### src/rtl/alu_arbiter_if.sv
// Signal bundle shared by alu_arbiter, its two requesters (A, B) and the shared ALU.
// The err signal exists only when ALU_ARB_OPCHECK_EN is defined.
interface alu_arbiter_if #(
  parameter int WIDTH = 32
);
  logic             req_a;
  logic             req_b;
  logic [3:0]       ctrl_a;
  logic [3:0]       ctrl_b;
  logic [WIDTH-1:0] op1_a;
  logic [WIDTH-1:0] op2_a;
  logic [WIDTH-1:0] op1_b;
  logic [WIDTH-1:0] op2_b;
  logic             gnt_a;
  logic             gnt_b;
  logic             done_a;
  logic             done_b;
  logic [WIDTH-1:0] result;
  logic             result_zero;
  logic             busy;
  logic [3:0]       alu_ctrl;
  logic [WIDTH-1:0] alu_in1;
  logic [WIDTH-1:0] alu_in2;
  logic [WIDTH-1:0] alu_res;
  logic             alu_zero;
`ifdef ALU_ARB_OPCHECK_EN
  logic             err;
`endif

  modport slave (
    input  req_a, req_b, ctrl_a, ctrl_b, op1_a, op2_a, op1_b, op2_b,
    input  alu_res, alu_zero,
    output gnt_a, gnt_b, done_a, done_b, result, result_zero, busy,
    output alu_ctrl, alu_in1, alu_in2
`ifdef ALU_ARB_OPCHECK_EN
    , output err
`endif
  );

  modport master (
    output req_a, req_b, ctrl_a, ctrl_b, op1_a, op2_a, op1_b, op2_b,
    output alu_res, alu_zero,
    input  gnt_a, gnt_b, done_a, done_b, result, result_zero, busy,
    input  alu_ctrl, alu_in1, alu_in2
`ifdef ALU_ARB_OPCHECK_EN
    , input err
`endif
  );
endinterface

### src/rtl/alu_arbiter.sv
// Round-robin sharing of one combinational ALU between requesters A and B (IDLE -> EXEC -> DONE).
// Optional feature macro ALU_ARB_OPCHECK_EN: illegal opcodes are zeroed and flagged on err.
module alu_arbiter #(
  parameter int WIDTH = 32
) (
  input logic          clk,
  input logic          reset,
  alu_arbiter_if.slave bus
);

  localparam logic [1:0] IDLE = 2'd0;
  localparam logic [1:0] EXEC = 2'd1;
  localparam logic [1:0] DONE = 2'd2;

  logic [1:0]       state;
  logic             last_b;
  logic             serve_b;
  logic             bad_op;
  logic             pick_b;
  logic             op_ok;
  logic [3:0]       win_ctrl;
  logic [WIDTH-1:0] win_op1;
  logic [WIDTH-1:0] win_op2;

  // On a tie the requester not served last wins; last_b resets high so A takes the first tie.
  assign pick_b   = bus.req_b & (~bus.req_a | ~last_b);
  assign win_ctrl = pick_b ? bus.ctrl_b : bus.ctrl_a;
  assign win_op1  = pick_b ? bus.op1_b  : bus.op1_a;
  assign win_op2  = pick_b ? bus.op2_b  : bus.op2_a;

`ifdef ALU_ARB_OPCHECK_EN
  always_comb begin
    case (win_ctrl)
      4'd0, 4'd1, 4'd2, 4'd6, 4'd7, 4'd12: op_ok = 1'b1;
      default:                             op_ok = 1'b0;
    endcase
  end
`else
  assign op_ok = 1'b1;
`endif

  always_ff @(posedge clk or posedge reset) begin
    if (reset) begin
      state           <= IDLE;
      last_b          <= 1'b1;
      serve_b         <= 1'b0;
      bad_op          <= 1'b0;
      bus.gnt_a       <= 1'b0;
      bus.gnt_b       <= 1'b0;
      bus.done_a      <= 1'b0;
      bus.done_b      <= 1'b0;
      bus.result      <= '0;
      bus.result_zero <= 1'b0;
      bus.busy        <= 1'b0;
      bus.alu_ctrl    <= 4'd0;
      bus.alu_in1     <= '0;
      bus.alu_in2     <= '0;
`ifdef ALU_ARB_OPCHECK_EN
      bus.err         <= 1'b0;
`endif
    end else begin
      bus.gnt_a  <= 1'b0;
      bus.gnt_b  <= 1'b0;
      bus.done_a <= 1'b0;
      bus.done_b <= 1'b0;
`ifdef ALU_ARB_OPCHECK_EN
      bus.err    <= 1'b0;
`endif
      case (state)
        IDLE: begin
          if (bus.req_a || bus.req_b) begin
            bus.alu_ctrl <= op_ok ? win_ctrl : 4'd0;
            bus.alu_in1  <= win_op1;
            bus.alu_in2  <= win_op2;
            bad_op       <= ~op_ok;
            serve_b      <= pick_b;
            bus.gnt_a    <= ~pick_b;
            bus.gnt_b    <= pick_b;
            bus.busy     <= 1'b1;
            state        <= EXEC;
          end
        end
        EXEC: begin
          // An illegal opcode reports a zero result regardless of what the ALU produced.
          bus.result      <= bad_op ? '0 : bus.alu_res;
          bus.result_zero <= bad_op ? 1'b1 : bus.alu_zero;
          bus.done_a      <= ~serve_b;
          bus.done_b      <= serve_b;
`ifdef ALU_ARB_OPCHECK_EN
          bus.err         <= bad_op;
`endif
          state           <= DONE;
        end
        DONE: begin
          last_b   <= serve_b;
          bus.busy <= 1'b0;
          state    <= IDLE;
        end
        default: begin
          bus.busy <= 1'b0;
          state    <= IDLE;
        end
      endcase
    end
  end

endmodule

### src/flat_wrapper.sv
// flat-port wrapper written by rule: the top's interface ports become plain ports
module alu_arbiter_flat 
#(
  parameter int WIDTH = 32
)
  (clk, reset, bus_req_a, bus_req_b, bus_ctrl_a, bus_ctrl_b, bus_op1_a, bus_op2_a, bus_op1_b, bus_op2_b, bus_alu_res, bus_alu_zero, bus_gnt_a, bus_gnt_b, bus_done_a, bus_done_b, bus_result, bus_result_zero, bus_busy, bus_alu_ctrl, bus_alu_in1, bus_alu_in2);
  alu_arbiter_if #(.WIDTH(WIDTH)) bus_i ();
  input logic clk;
  input logic reset;
  input wire logic [$bits(bus_i.req_a)-1:0] bus_req_a;
  input wire logic [$bits(bus_i.req_b)-1:0] bus_req_b;
  input wire logic [$bits(bus_i.ctrl_a)-1:0] bus_ctrl_a;
  input wire logic [$bits(bus_i.ctrl_b)-1:0] bus_ctrl_b;
  input wire logic [$bits(bus_i.op1_a)-1:0] bus_op1_a;
  input wire logic [$bits(bus_i.op2_a)-1:0] bus_op2_a;
  input wire logic [$bits(bus_i.op1_b)-1:0] bus_op1_b;
  input wire logic [$bits(bus_i.op2_b)-1:0] bus_op2_b;
  input wire logic [$bits(bus_i.alu_res)-1:0] bus_alu_res;
  input wire logic [$bits(bus_i.alu_zero)-1:0] bus_alu_zero;
  output wire logic [$bits(bus_i.gnt_a)-1:0] bus_gnt_a;
  output wire logic [$bits(bus_i.gnt_b)-1:0] bus_gnt_b;
  output wire logic [$bits(bus_i.done_a)-1:0] bus_done_a;
  output wire logic [$bits(bus_i.done_b)-1:0] bus_done_b;
  output wire logic [$bits(bus_i.result)-1:0] bus_result;
  output wire logic [$bits(bus_i.result_zero)-1:0] bus_result_zero;
  output wire logic [$bits(bus_i.busy)-1:0] bus_busy;
  output wire logic [$bits(bus_i.alu_ctrl)-1:0] bus_alu_ctrl;
  output wire logic [$bits(bus_i.alu_in1)-1:0] bus_alu_in1;
  output wire logic [$bits(bus_i.alu_in2)-1:0] bus_alu_in2;
  assign bus_i.req_a = bus_req_a;
  assign bus_i.req_b = bus_req_b;
  assign bus_i.ctrl_a = bus_ctrl_a;
  assign bus_i.ctrl_b = bus_ctrl_b;
  assign bus_i.op1_a = bus_op1_a;
  assign bus_i.op2_a = bus_op2_a;
  assign bus_i.op1_b = bus_op1_b;
  assign bus_i.op2_b = bus_op2_b;
  assign bus_i.alu_res = bus_alu_res;
  assign bus_i.alu_zero = bus_alu_zero;
  assign bus_gnt_a = bus_i.gnt_a;
  assign bus_gnt_b = bus_i.gnt_b;
  assign bus_done_a = bus_i.done_a;
  assign bus_done_b = bus_i.done_b;
  assign bus_result = bus_i.result;
  assign bus_result_zero = bus_i.result_zero;
  assign bus_busy = bus_i.busy;
  assign bus_alu_ctrl = bus_i.alu_ctrl;
  assign bus_alu_in1 = bus_i.alu_in1;
  assign bus_alu_in2 = bus_i.alu_in2;
  alu_arbiter #(.WIDTH(WIDTH)) u_core (.clk(clk), .reset(reset), .bus(bus_i));
endmodule
### config.mk
export PLATFORM = asap7
export DESIGN_NAME = alu_arbiter_flat
export DESIGN_NICKNAME = d
export VERILOG_FILES = /design/src/rtl/alu_arbiter_if.sv /design/src/rtl/alu_arbiter.sv /design/src/flat_wrapper.sv
export SDC_FILE = /design/constraint.sdc
export NUM_CORES = 1
export LEC_CHECK = 0
export BUFFER_PORTS_ARGS = -buffer_cell BUFx2_ASAP7_75t_R
export CORE_ASPECT_RATIO = 0.8
export CORE_MARGIN = 0.75
export CORE_UTILIZATION = 43
export CORNER = WC
export CTS_CLUSTER_SIZE = 30
export DETAILED_ROUTE_END_ITERATION = 6
export MAX_ROUTING_LAYER = M5
export PLACE_DENSITY = 0.78
export SETUP_SLACK_MARGIN = 5.0
export SYNTH_ARGS = -nofsm -noshare
export SYNTH_HDL_FRONTEND = slang
export SYNTH_SLANG_ARGS = --single-unit
### constraint.sdc
# times in ps, capacitances in fF
create_clock -name clk -period 595 [get_ports clk]
set_input_delay 0 -clock clk [delete_from_list [all_inputs] [get_ports clk]]
set_output_delay 0 -clock clk [all_outputs]
set_load 1 [all_outputs]
==> results.md, run 1 <==
- Endpoints failing setup: 0
- H-tree Lvls: 3
- Yosys warns: 1
- Area contributors post-synth: DFFASRHQNx1, AO222x2, INVx1
- FMAX: 2020 MHz
- Largest net degree at the start of global routing: 62
- Cells on worst reg2reg path: 5
- Synth top area share: 0.595
- Post-CTS Setup Bufs: 0
- HPWL Detailed: 1330 µm
- Crit path launch type: register
- Setup_tns: 0 ps
- 1st-iter DRT viols: 229
- Final hold violation count: 15
- Status: finished with violations
- Die Height: 12.9 µm
- Max_slew headroom: 0.0958
- WP data arrival: 592 ps
- CP Class: register to register
- Row count: 42
- Worst min-delay path class: primary input to register
- Vias in the first global route: 6467
- Starting Density: 0.433
- Mapped cell area: 70.0 µm²
- Pre-CTS setup slack: 127 ps
- Pre-Repair DR Iteration Count: 4
- First-pass GRT wire length: 3100 µm
- Core ar.: 162 µm²
- Post-synth top cells: INVx1, DFFASRHQNx1, AO222x2, OA21x2, OR3x1
- Slew Viols, Final: 0
- Total grt overflow: 0
- Post-cts gate resize count: 0
- Clk sinks: 110
- PwrDens: 7780 nW/µm²
- Wire length on M2: 688 µm
- Worst setup EP type: register
- Final Cycle Share: 0.834
- Distinct cells, synth: 19
- RSZ-0062 raised after global routing: false
- Cells after DPL: 848
- VDD IR-drop max: 0.00381 V
- Mapped Cells: 402
- Util after Layout: 0.770
- Root buf cell: BUFx4
- CTS tree: done
- Worst Path Max Fanout: 52
- CP required: 691 ps
- Syn Area/Cell: 0.174 µm²
- Max Cap Viol: 0
- Sequential-to-total area share from yosys stat: 0.595
- Crit-path slowest cell: DFFASRHQNx1
- Ports: 279
- Post-route DRC: 0
- Fin crit period: 496 ps
- Fin Hold WS: -36.7 ps
- Worst setup margin: 99.1 ps
- Clock slew seen by the registers of the worst setup and hold paths: 51 ps
- Gpl congestion: 0.633
- Cell area after layout: 124 µm²
- Buffers plus inverters on the worst setup path: 2
- Post-route insts no fill: 1246
- Leak pwr: 1200 nW
- Via/cell ratio: 6.38
- Die Area: 204 µm²
- Clk_skew: 9.21 ps
- Routed via count: 7954
- Worst Tran Pin Value: 289 ps
- Nets: 1330
- #FFs+latches synth: 110
- Post-DRT Antenna Nets: 0
- Post-DP Area: 94.3 µm²
- Worst skew pair latency: 100 ps
- M4 WL: 364 µm
- Cell Chain, Critical Path: AND2x4 -> OA211x2 -> BUFx6f -> AO222x2 -> BUFx2
- Failing checks: hold timing
- Top FF cell, synth: DFFASRHQNx1
- Port bufs: 278
- CP top delay family: compound AO/OA/AOI/OAI gates
- Ant. Diodes: 0
- Total Wirelength: 2580 µm
- Worst-case clock buffer depth: 2
- WL M3: 1370 µm
- Drt wl/cell: 2.07 µm
- Hold Path Depth: 3
- FFs w/ async S/R, synth: 1.00
- Area Overhead vs Synth: 77.6%
- Critical Path Stages: 5
- All-Layer GR Usage: 0.156
- Num CTS Buffers: 9
- Leading area contributor after synthesis: DFFASRHQNx1
- Share of cells above drive strength 1: 0.679
- Crit path largest cell delay: 133 ps
- Chip width: 15.8 µm
- Top-count cell post-synth: INVx1
-- power by group --
part           switching, mW  internal (mW)
combinational          0.239          0.304
clock                 0.0597         0.0375
sequential            0.0294          0.297
total                  0.328          0.639
-- path summary, 6_finish.rpt --
kind	slack, ps	to	start
max	99	u_core.bus.alu_ctrl[1]$_DFFE_PP0P_	u_core.state[1]$_DFFE_PP0P_
min	-37	u_core.bus.alu_in1[11]$_DFFE_PP0P_	bus_op1_a[11]
max reg2reg	99	u_core.bus.alu_ctrl[1]$_DFFE_PP0P_	u_core.state[1]$_DFFE_PP0P_
min reg2reg	104	u_core.bus.busy$_DFFE_PP0P_	u_core.bus.busy$_DFFE_PP0P_
max in group asynchronous	424	u_core.bus.alu_in1[15]$_DFFE_PP0P_	reset
min in group asynchronous	5	u_core.bus.result[11]$_DFFE_PP0P_	reset
-- cell usage in the layout, fill, tap and decap left out, drive strengths merged, types with 2 or more instances in the layout --
| cell | n |
|---|---|
| AND2 | 2 |
| AND3 | 4 |
| AO21 | 2 |
| AO222 | 68 |
| BUF | 678 |
| CKINVDC | 2 |
| DFFASRHQN | 110 |
| INV | 115 |
| OA21 | 34 |
| OR3 | 33 |
| TIEHI | 110 |
-- metal layers --
metal  GRT usage  part of all wire
M4        0.0463              0.14
M7             -                 0
M6             -                 0
M5        0.0462             0.061
M2         0.248              0.27
M3         0.248              0.53
-- tightest hold or removal path, stage by stage --
cell and delay (ps):
BUFx2 24, AO222x2 41, BUFx2 28
-- cells by family after synthesis --
logic type,synth area share
flops,0.595
simple gates,0.0520
compound gates,0.225
other cells,0.000624
buf+inv,0.127
-- flip-flops by register name (all words and copies together), names as in the netlist --
name,count
u_core.bus.alu_ctrl,4
u_core.bus.alu_in1,32
u_core.bus.alu_in2,32
u_core.bus.busy,1
u_core.bus.done_a,1
u_core.bus.done_b,1
u_core.bus.gnt_a,1
u_core.bus.gnt_b,1
u_core.bus.result,32
u_core.bus.result_zero,1
u_core.last_b,1
u_core.serve_b,1
u_core.state,2
-- stage by stage --
step | hold slack (ps) | power [mW]
6_report | -36.7 | 0.968
5_1_grt | -44.2 | 0.996
4_1_cts | -69.1 | 0.918
3_5_place_dp | 45.4 | 0.753
3_3_place_gp | 45.2 | 0.745
2_1_floorplan | 19.8 | 0.642
-- final cells by class --
class	count	area, µm²
Timing Repair Buffer	667	48.8
Fill cell	627	37.2
Tap cell	84	2.45
Tie cell	110	4.81
Sequential cell	110	41.7
Clock buffer	11	1.33
Multi-Input combinational cell	147	19.4
Clock inverter	5	0.962
Inverter	112	4.94
-- what timing repair did --
item / 4_1_cts / 5_1_grt
endpoints found under the hold margin: 162 / 162
hold buffers: 174 / 208
setup endpoints to repair: 0 / 0
(Power assumes the default switching activity.)
==> run 2: changes to the inputs <==
==> constraint.sdc (replaced) <==
# times in ps, capacitances in fF
create_clock -name clk -period 450 [get_ports clk]
set_input_delay 0 -clock clk [delete_from_list [all_inputs] [get_ports clk]]
set_output_delay 0 -clock clk [all_outputs]
set_load 1 [all_outputs]
==> run 2 against run 1 <==
The flow still finishes with violations (hold timing). Flip-flop and latch count is the same. Die area unchanged. Largest power group unchanged. Highest routed layer unchanged. Clock skew is 2.8 ps lower. Non-clock buffer count increased by 9. Core utilization rose by 0.39 points. Critical path type unchanged. Clock power is 29% higher.
==> results.md, run 2 (synthesized netlist as in run 1, its figures left out) <==
- CP top delay family: compound AO/OA/AOI/OAI gates
- Core ar.: 162 µm² (unchanged)
- Worst setup EP type: register
- Via/cell ratio: 6.37 (-0.14%)
- RSZ-0062 raised after global routing: false
- Ant. Diodes: 0 (unchanged)
- Pre-Repair DR Iteration Count: 4 (unchanged)
- Failing checks: hold timing
- Buffers plus inverters on the worst setup path: 2 (unchanged)
- WL M3: 1350 µm (-1.2%)
- Root buf cell: BUFx4
- Crit path launch type: register
- WP data arrival: 520 ps (-72 ps)
- Area Overhead vs Synth: 78.5%
- Cell area after layout: 125 µm² (+0.50%)
- Endpoints failing setup: 0 (unchanged)
- CTS tree: done
- Clk_skew: 6.37 ps (-2.84 ps)
- Sequential fraction of design power: 0.335 (-0.002)
- Post-route DRC: 0 (unchanged)
- PwrDens: 10200 nW/µm² (+32%)
- Clk pwr share: 0.098 (-0.002)
- Crit path largest cell delay: 118 ps (-15 ps)
- Die Area: 204 µm² (unchanged)
- Nets: 1339 (+0.68%)
- Leak pwr: 1220 nW (+1.3%)
- Fin Hold WS: -36.9 ps (-0.154 ps)
- Total power: 1.28 mW (+32%)
- CP required: 547 ps (-144 ps)
- Total grt overflow: 0 (unchanged)
- Worst R2R Setup Slack: 28 ps (-72 ps)
- Starting Density: 0.433 (unchanged)
- Vias in the first global route: 6627 (+2.5%)
- Power Internal: 0.849 mW (+33%)
- Net Sw Frac: 0.336 (-0.00260)
- Wire length on M2: 714 µm (+3.8%)
- Total Wirelength: 2610 µm (+1.1%)
- Fin crit period: 422 ps (-73.5 ps)
- Ports: 279 (unchanged)
- Hold Path Depth: 3 (unchanged)
- H-tree Lvls: 3 (unchanged)
- 1st-iter DRT viols: 196 (-14%)
- Largest registers: u_core.bus.alu_in1: 32 flops, u_core.bus.alu_in2: 32 flops, u_core.bus.result: 32 flops
- Cells on worst reg2reg path: 5 (unchanged)
- Drt wl/cell: 2.08 µm (+0.36%)
- Logic pwr share: 0.567 (+0.005)
- Worst Tran Pin Value: 222 ps (-67.0 ps)
- Worst Path Max Fanout: 39 (-25%)
- HPWL Detailed: 1360 µm (+1.5%)
- Max_slew headroom: 0.305 (+0.210)
- All-Layer GR Usage: 0.161 (+0.00465)
- Gpl congestion: 0.594 (-6.3%)
- Die Height: 12.9 µm (unchanged)
- FMAX: 2370 MHz (+17%)
- Port bufs: 278 (unchanged)
- Status: finished with violations
- Worst-case clock buffer depth: 2 (unchanged)
- Worst skew pair latency: 98 ps (-2 ps)
- M4 WL: 380 µm (+4.4%)
- Commonest non-fill, non-tap cells in the layout: BUFx2, INVx1, DFFASRHQNx1, TIEHIx1, AO222x2
- Num CTS Buffers: 9 (unchanged)
- Routed via count: 8000 (+0.58%)
- Commonest non-fill, non-tap cell in the layout: BUFx2
- Reg2reg end: u_core.bus.alu_in2[11]$_DFFE_PP0P_
- Final hold violation count: 14 (-1)
- Hold wc startpoint: bus_alu_res[1]
- Post-CTS Setup Bufs: 0 (unchanged)
- Total net switching power: 0.430 mW (+31%)
- Reg-to-reg startpoint: u_core.state[0]$_DFFE_PP0P_
- Cell Chain, Critical Path: AND2x4 -> OA211x2 -> BUFx3 -> AO222x2 -> BUFx2
- Share of cells above drive strength 1: 0.681 (+0.00247)
- Row count: 42 (unchanged)
- Clock slew seen by the registers of the worst setup and hold paths: 49 ps (-2 ps)
- DR top layer: M5
- Max Cap Viol: 0 (unchanged)
- Crit-path slowest cell: DFFASRHQNx1
- Post-DRT Antenna Nets: 0 (unchanged)
- Largest net degree at the start of global routing: 50 (-19%)
- Worst min-delay path class: primary input to register
- First-pass GRT wire length: 3170 µm (+2.2%)
- Post-DP Area: 94.8 µm² (+0.59%)
- VDD IR-drop max: 0.00548 V (+44%)
- Worst Hold Path EP: u_core.bus.result[1]$_DFFE_PP0P_
- Clk sinks: 110 (unchanged)
- Slew Viols, Final: 0 (unchanged)
- Chip width: 15.8 µm (unchanged)
- CP Class: register to register
- Setup_tns: 0 ps (unchanged)
- Fill count: 626 (-0.16%)
- Final Cycle Share: 0.939 (+0.105)
run 2: final cells by class:
type | count | area [µm²] | share of cell area
repair buffers | 676 | 49.7 | 0.398
flip-flops and latches | 110 | 41.7 | 0.333
multi-input cells | 147 | 19.4 | 0.155
inverters | 112 | 4.94 | 0.0395
tie cells | 110 | 4.81 | 0.0385
well taps | 84 | 2.45 | 0.0196
clock buffers | 11 | 1.33 | 0.0106
clock inverters | 5 | 0.671 | 0.00536
run 2: timing repair:
action                                  in CTS  in global routing
hold buffers                               175                211
endpoints found under the setup margin       0                  0
hold endpoints to repair                   152                101
run 2: through the flow:
step / hold WS, ps / setup slack, ps / instances / util
after floorplan: 19.8 / 86.1 / 511 / -
after global placement: 44.9 / 78.8 / 853 / 0.587
after detailed placement: 45.2 / 74.1 / 853 / 0.587
after CTS: -67.5 / 44.1 / 1044 / 0.678
after global routing: -43.4 / 14.7 / 1255 / 0.774
final: -36.9 / 27.5 / 1255 / 0.774
run 2: worst min-delay path, stage by stage:
cell and delay (ps):
BUFx2 23, OR3x1 43, OA21x2 27
run 2: worst max-delay path by stage:
stage | slack, ps | depth (start not counted) | to | startpoint
after global placement | 79 | 4 | u_core.bus.alu_in1[29]$_DFFE_PP0P_ | u_core.state[0]$_DFFE_PP0P_
after CTS | 44 | 5 | u_core.bus.alu_in2[7]$_DFFE_PP0P_ | u_core.state[0]$_DFFE_PP0P_
after global routing | 15 | 5 | u_core.bus.alu_in2[1]$_DFFE_PP0P_ | u_core.state[0]$_DFFE_PP0P_
final | 28 | 5 | u_core.bus.alu_in2[11]$_DFFE_PP0P_ | u_core.state[0]$_DFFE_PP0P_
after detailed placement | 74 | 4 | u_core.bus.alu_in2[0]$_DFFE_PP0P_ | u_core.state[0]$_DFFE_PP0P_
after floorplan | 86 | 5 | u_core.bus.alu_in2[7]$_DFFE_PP0P_ | u_core.state[1]$_DFFE_PP0P_
run 2: power by group through the flow:
stage | registers, mW | clock network [mW] | logic [mW]
2_1_floorplan | 0.431 | 0 | 0.418
3_3_place_gp | 0.433 | 0 | 0.556
3_5_place_dp | 0.434 | 0 | 0.564
4_1_cts | 0.427 | 0.126 | 0.626
5_1_grt | 0.434 | 0.132 | 0.753
6_report | 0.429 | 0.126 | 0.726
run 2: per-layer routing:
layer | vias up | global-route usage
M4 | 188 | 0.0529
M5 | 0 | 0.0493
M2 | 4064 | 0.259
M7 | - | -
M6 | 0 | -
M1 | 2830 | -
M3 | 918 | 0.247
==> run 3: changes to the inputs <==
--- a/config.mk
+++ b/config.mk
@@ -8,7 +8,7 @@
 export BUFFER_PORTS_ARGS = -buffer_cell BUFx2_ASAP7_75t_R
 export CORE_ASPECT_RATIO = 0.8
 export CORE_MARGIN = 0.75
-export CORE_UTILIZATION = 43
+export CORE_UTILIZATION = 45
 export CORNER = WC
 export CTS_CLUSTER_SIZE = 30
 export DETAILED_ROUTE_END_ITERATION = 6
==> constraint.sdc (replaced) <==
# times in ps, capacitances in fF
create_clock -name clk -period 410 [get_ports clk]
set_input_delay 0 -clock clk [delete_from_list [all_inputs] [get_ports clk]]
set_output_delay 0 -clock clk [all_outputs]
set_load 1 [all_outputs]
==> run 3 against run 2 <==
The run still ends with hold timing unresolved. Via count up 0.43%. Clock power up 4%. Final cell count down 0.40%. Sequential share of layout area up 0.21 points. Core utilization up 3.2 points. Critical path depth down 1. Wire length up 4.3%. Global-route usage up 0.34 points. Register-to-register slack worse by 14 ps. Clock skew up 0.59 ps. Die area down 4.0%. Total power up 1.7%. Critical path type unchanged. Largest cell class unchanged.
==> results.md, run 3 (synthesized netlist as in run 1, its figures left out) <==
- Worst Tran Pin Value: 234 ps (+11.5 ps)
- Failing checks: hold timing
- Leak pwr: 1200 nW (-1.7%)
- WP data arrival: 467 ps (-53 ps)
- Commonest non-fill, non-tap cell in the layout: BUFx2
- Ant. Diodes: 0 (unchanged)
- Final hold violation count: 67 (+53)
- CTS tree: done
- Post-DRT Antenna Nets: 0 (unchanged)
- CP top delay family: flip-flops
- Register area: 41.7 µm² (unchanged)
- Row count: 41 (-2.4%)
- Clock slew seen by the registers of the worst setup and hold paths: 50 ps (about the same)
- Post-route DRC: 0 (unchanged)
- PwrDens: 10500 nW/µm² (+2.3%)
- Max_slew headroom: 0.269 (-0.0358)
- Via/cell ratio: 6.43 (+0.83%)
- CP Class: register to register
- Num CTS Buffers: 9 (unchanged)
- Buffers plus inverters on the worst setup path: 1 (-1)
- HPWL Detailed: 1340 µm (-0.92%)
- M4 WL: 329 µm (-13%)
- Worst Path Max Fanout: 69 (+77%)
- VDD IR-drop max: 0.00442 V (-19%)
- Nets: 1336 (-0.22%)
- FMAX: 2520 MHz (+6.7%)
- Clk sinks: 110 (unchanged)
- Area Overhead vs Synth: 77.4%
- Chip width: 15.4 µm (-2.0%)
- Gpl congestion: 0.613 (+3.3%)
- Crit path launch type: register
- Total Wirelength: 2720 µm (+4.3%)
- First-pass GRT wire length: 3190 µm (+0.66%)
- Setup_tns: 0 ps (unchanged)
- Vias in the first global route: 6592 (-0.53%)
- Endpoints failing setup: 0 (unchanged)
- Cells after DPL: 851 (-0.23%)
- Fill count: 589 (-5.9%)
- CP required: 480 ps (-67 ps)
- Starting Density: 0.454 (+0.0209)
- All-Layer GR Usage: 0.164 (+0.00340)
- H-tree Lvls: 3 (unchanged)
- Worst skew pair latency: 99 ps (about the same)
- Post-cts gate resize count: 0
- Slew Viols, Final: 0 (unchanged)
- Die Area: 196 µm² (-4.0%)
- Cell Chain, Critical Path: AND2x4 -> AND3x1 -> BUFx6f -> AO222x2
- Worst min-delay path class: primary input to register
- Largest net degree at the start of global routing: 70 (+40%)
- Routed via count: 8034 (+0.43%)
- Die Height: 12.7 µm (-2.0%)
- Final Cycle Share: 0.966 (+0.0272)
- Port bufs: 278 (unchanged)
- Commonest non-fill, non-tap cells in the layout: BUFx2, INVx1, DFFASRHQNx1, TIEHIx1, AO222x2
- Fin Hold WS: -16.7 ps (+20.2 ps)
- Fin crit period: 396 ps (-26.4 ps)
- Crit path largest cell delay: 105 ps (-13 ps)
- Drt wl/cell: 2.17 µm (+4.7%)
- DR top layer: M5
- Max Cap Viol: 0 (unchanged)
- Share of cells above drive strength 1: 0.681 (-0.000818)
- Pre-Repair DR Iteration Count: 4 (unchanged)
- Clk_skew: 6.96 ps (+0.589 ps)
- Worst setup EP type: register
- Post-route insts no fill: 1250 (-0.40%)
- WL M3: 1490 µm (+10%)
- Largest registers: u_core.bus.alu_in1: 32 flops, u_core.bus.alu_in2: 32 flops, u_core.bus.result: 32 flops
- Ports: 279 (unchanged)
- Status: finished with violations
- Crit-path slowest cell: DFFASRHQNx1
- RSZ-0062 raised after global routing: false
- Wire length on M2: 709 µm (-0.70%)
- Total grt overflow: 0 (unchanged)
- Multi-input gate area: 19.4 µm² (unchanged)
- Core ar.: 154 µm² (-4.6%)
- 1st-iter DRT viols: 186 (-5.1%)
- Root buf cell: BUFx4
- Worst-case clock buffer depth: 2 (unchanged)
==> run 3: changes by cell type in the layout (fill, tap and decap cells not counted), sizes merged <==
cell,before,now
CKINVDC,1,0
BUF,687,683
INV,116,118
==> run 3: tightest hold or removal path: stages <==
cell and delay (ps):
BUFx2 23, BUFx2 27, BUFx2 26, AO222x2 38
==> run 3: final cells by class <==
type | count | share of cell area
Tie cell | 110 | 0.0387
Clock buffer | 10 | 0.00903
Tap cell | 82 | 0.0192
Sequential cell | 110 | 0.336
Clock inverter | 6 | 0.00434
Timing Repair Buffer | 673 | 0.397
Inverter | 112 | 0.0398
Multi-Input combinational cell | 147 | 0.156
==> run 3: final timing paths <==
path                                             start                                  to  slack, ps  cells after the start
max                        u_core.state[0]$_DFFE_PP0P_   u_core.bus.alu_in1[8]$_DFFE_PP0P_         14                      4
min                                      bus_op1_b[11]  u_core.bus.alu_in1[11]$_DFFE_PP0P_        -17                      4
max reg2reg                u_core.state[0]$_DFFE_PP0P_   u_core.bus.alu_in1[8]$_DFFE_PP0P_         14                      4
min reg2reg                 u_core.serve_b$_DFFE_PP0P_         u_core.bus.done_a$_DFF_PP0_         99                      1
max in group asynchronous                        reset  u_core.bus.alu_in1[28]$_DFFE_PP0P_        227                      6
min in group asynchronous                        reset         u_core.state[0]$_DFFE_PP0P_         18                      5
==> run 3: through the flow <==
step                 util  total power, mW  setup WS [ps]  cell area [µm²]  hold slack (ps)
floorplan               -            0.931           46.1             74.8             19.8
global placement    0.614             1.08           51.3             94.7             45.1
detailed placement  0.614             1.09           47.4             94.7             45.3
CTS                 0.707             1.24           42.1              109            -68.8
global route        0.806             1.34           11.2              124            -21.4
finish              0.806             1.30           13.9              124            -16.7
==> run 3: repair_timing <==
item | in CTS | in global routing
hold buffers | 174 | 209
endpoints found under the hold margin | 163 | 85
setup buffers | 0 | 0
==> run 3: power breakdown <==
part / total [mW] / switching (mW) / leakage [nW] / internal [mW]
logic: 0.697 / 0.326 / 902 / 0.371
clock network: 0.131 / 0.0847 / 27.9 / 0.0457
registers: 0.474 / 0.0425 / 266 / 0.431
==> run 3: metal layers <==
layer | vias up | track usage
M4 | 230 | 0.0438
M1 | 2824 | -
M6 | 0 | -
M3 | 871 | 0.251
M7 | - | -
M2 | 4109 | 0.258
M5 | 0 | 0.0686
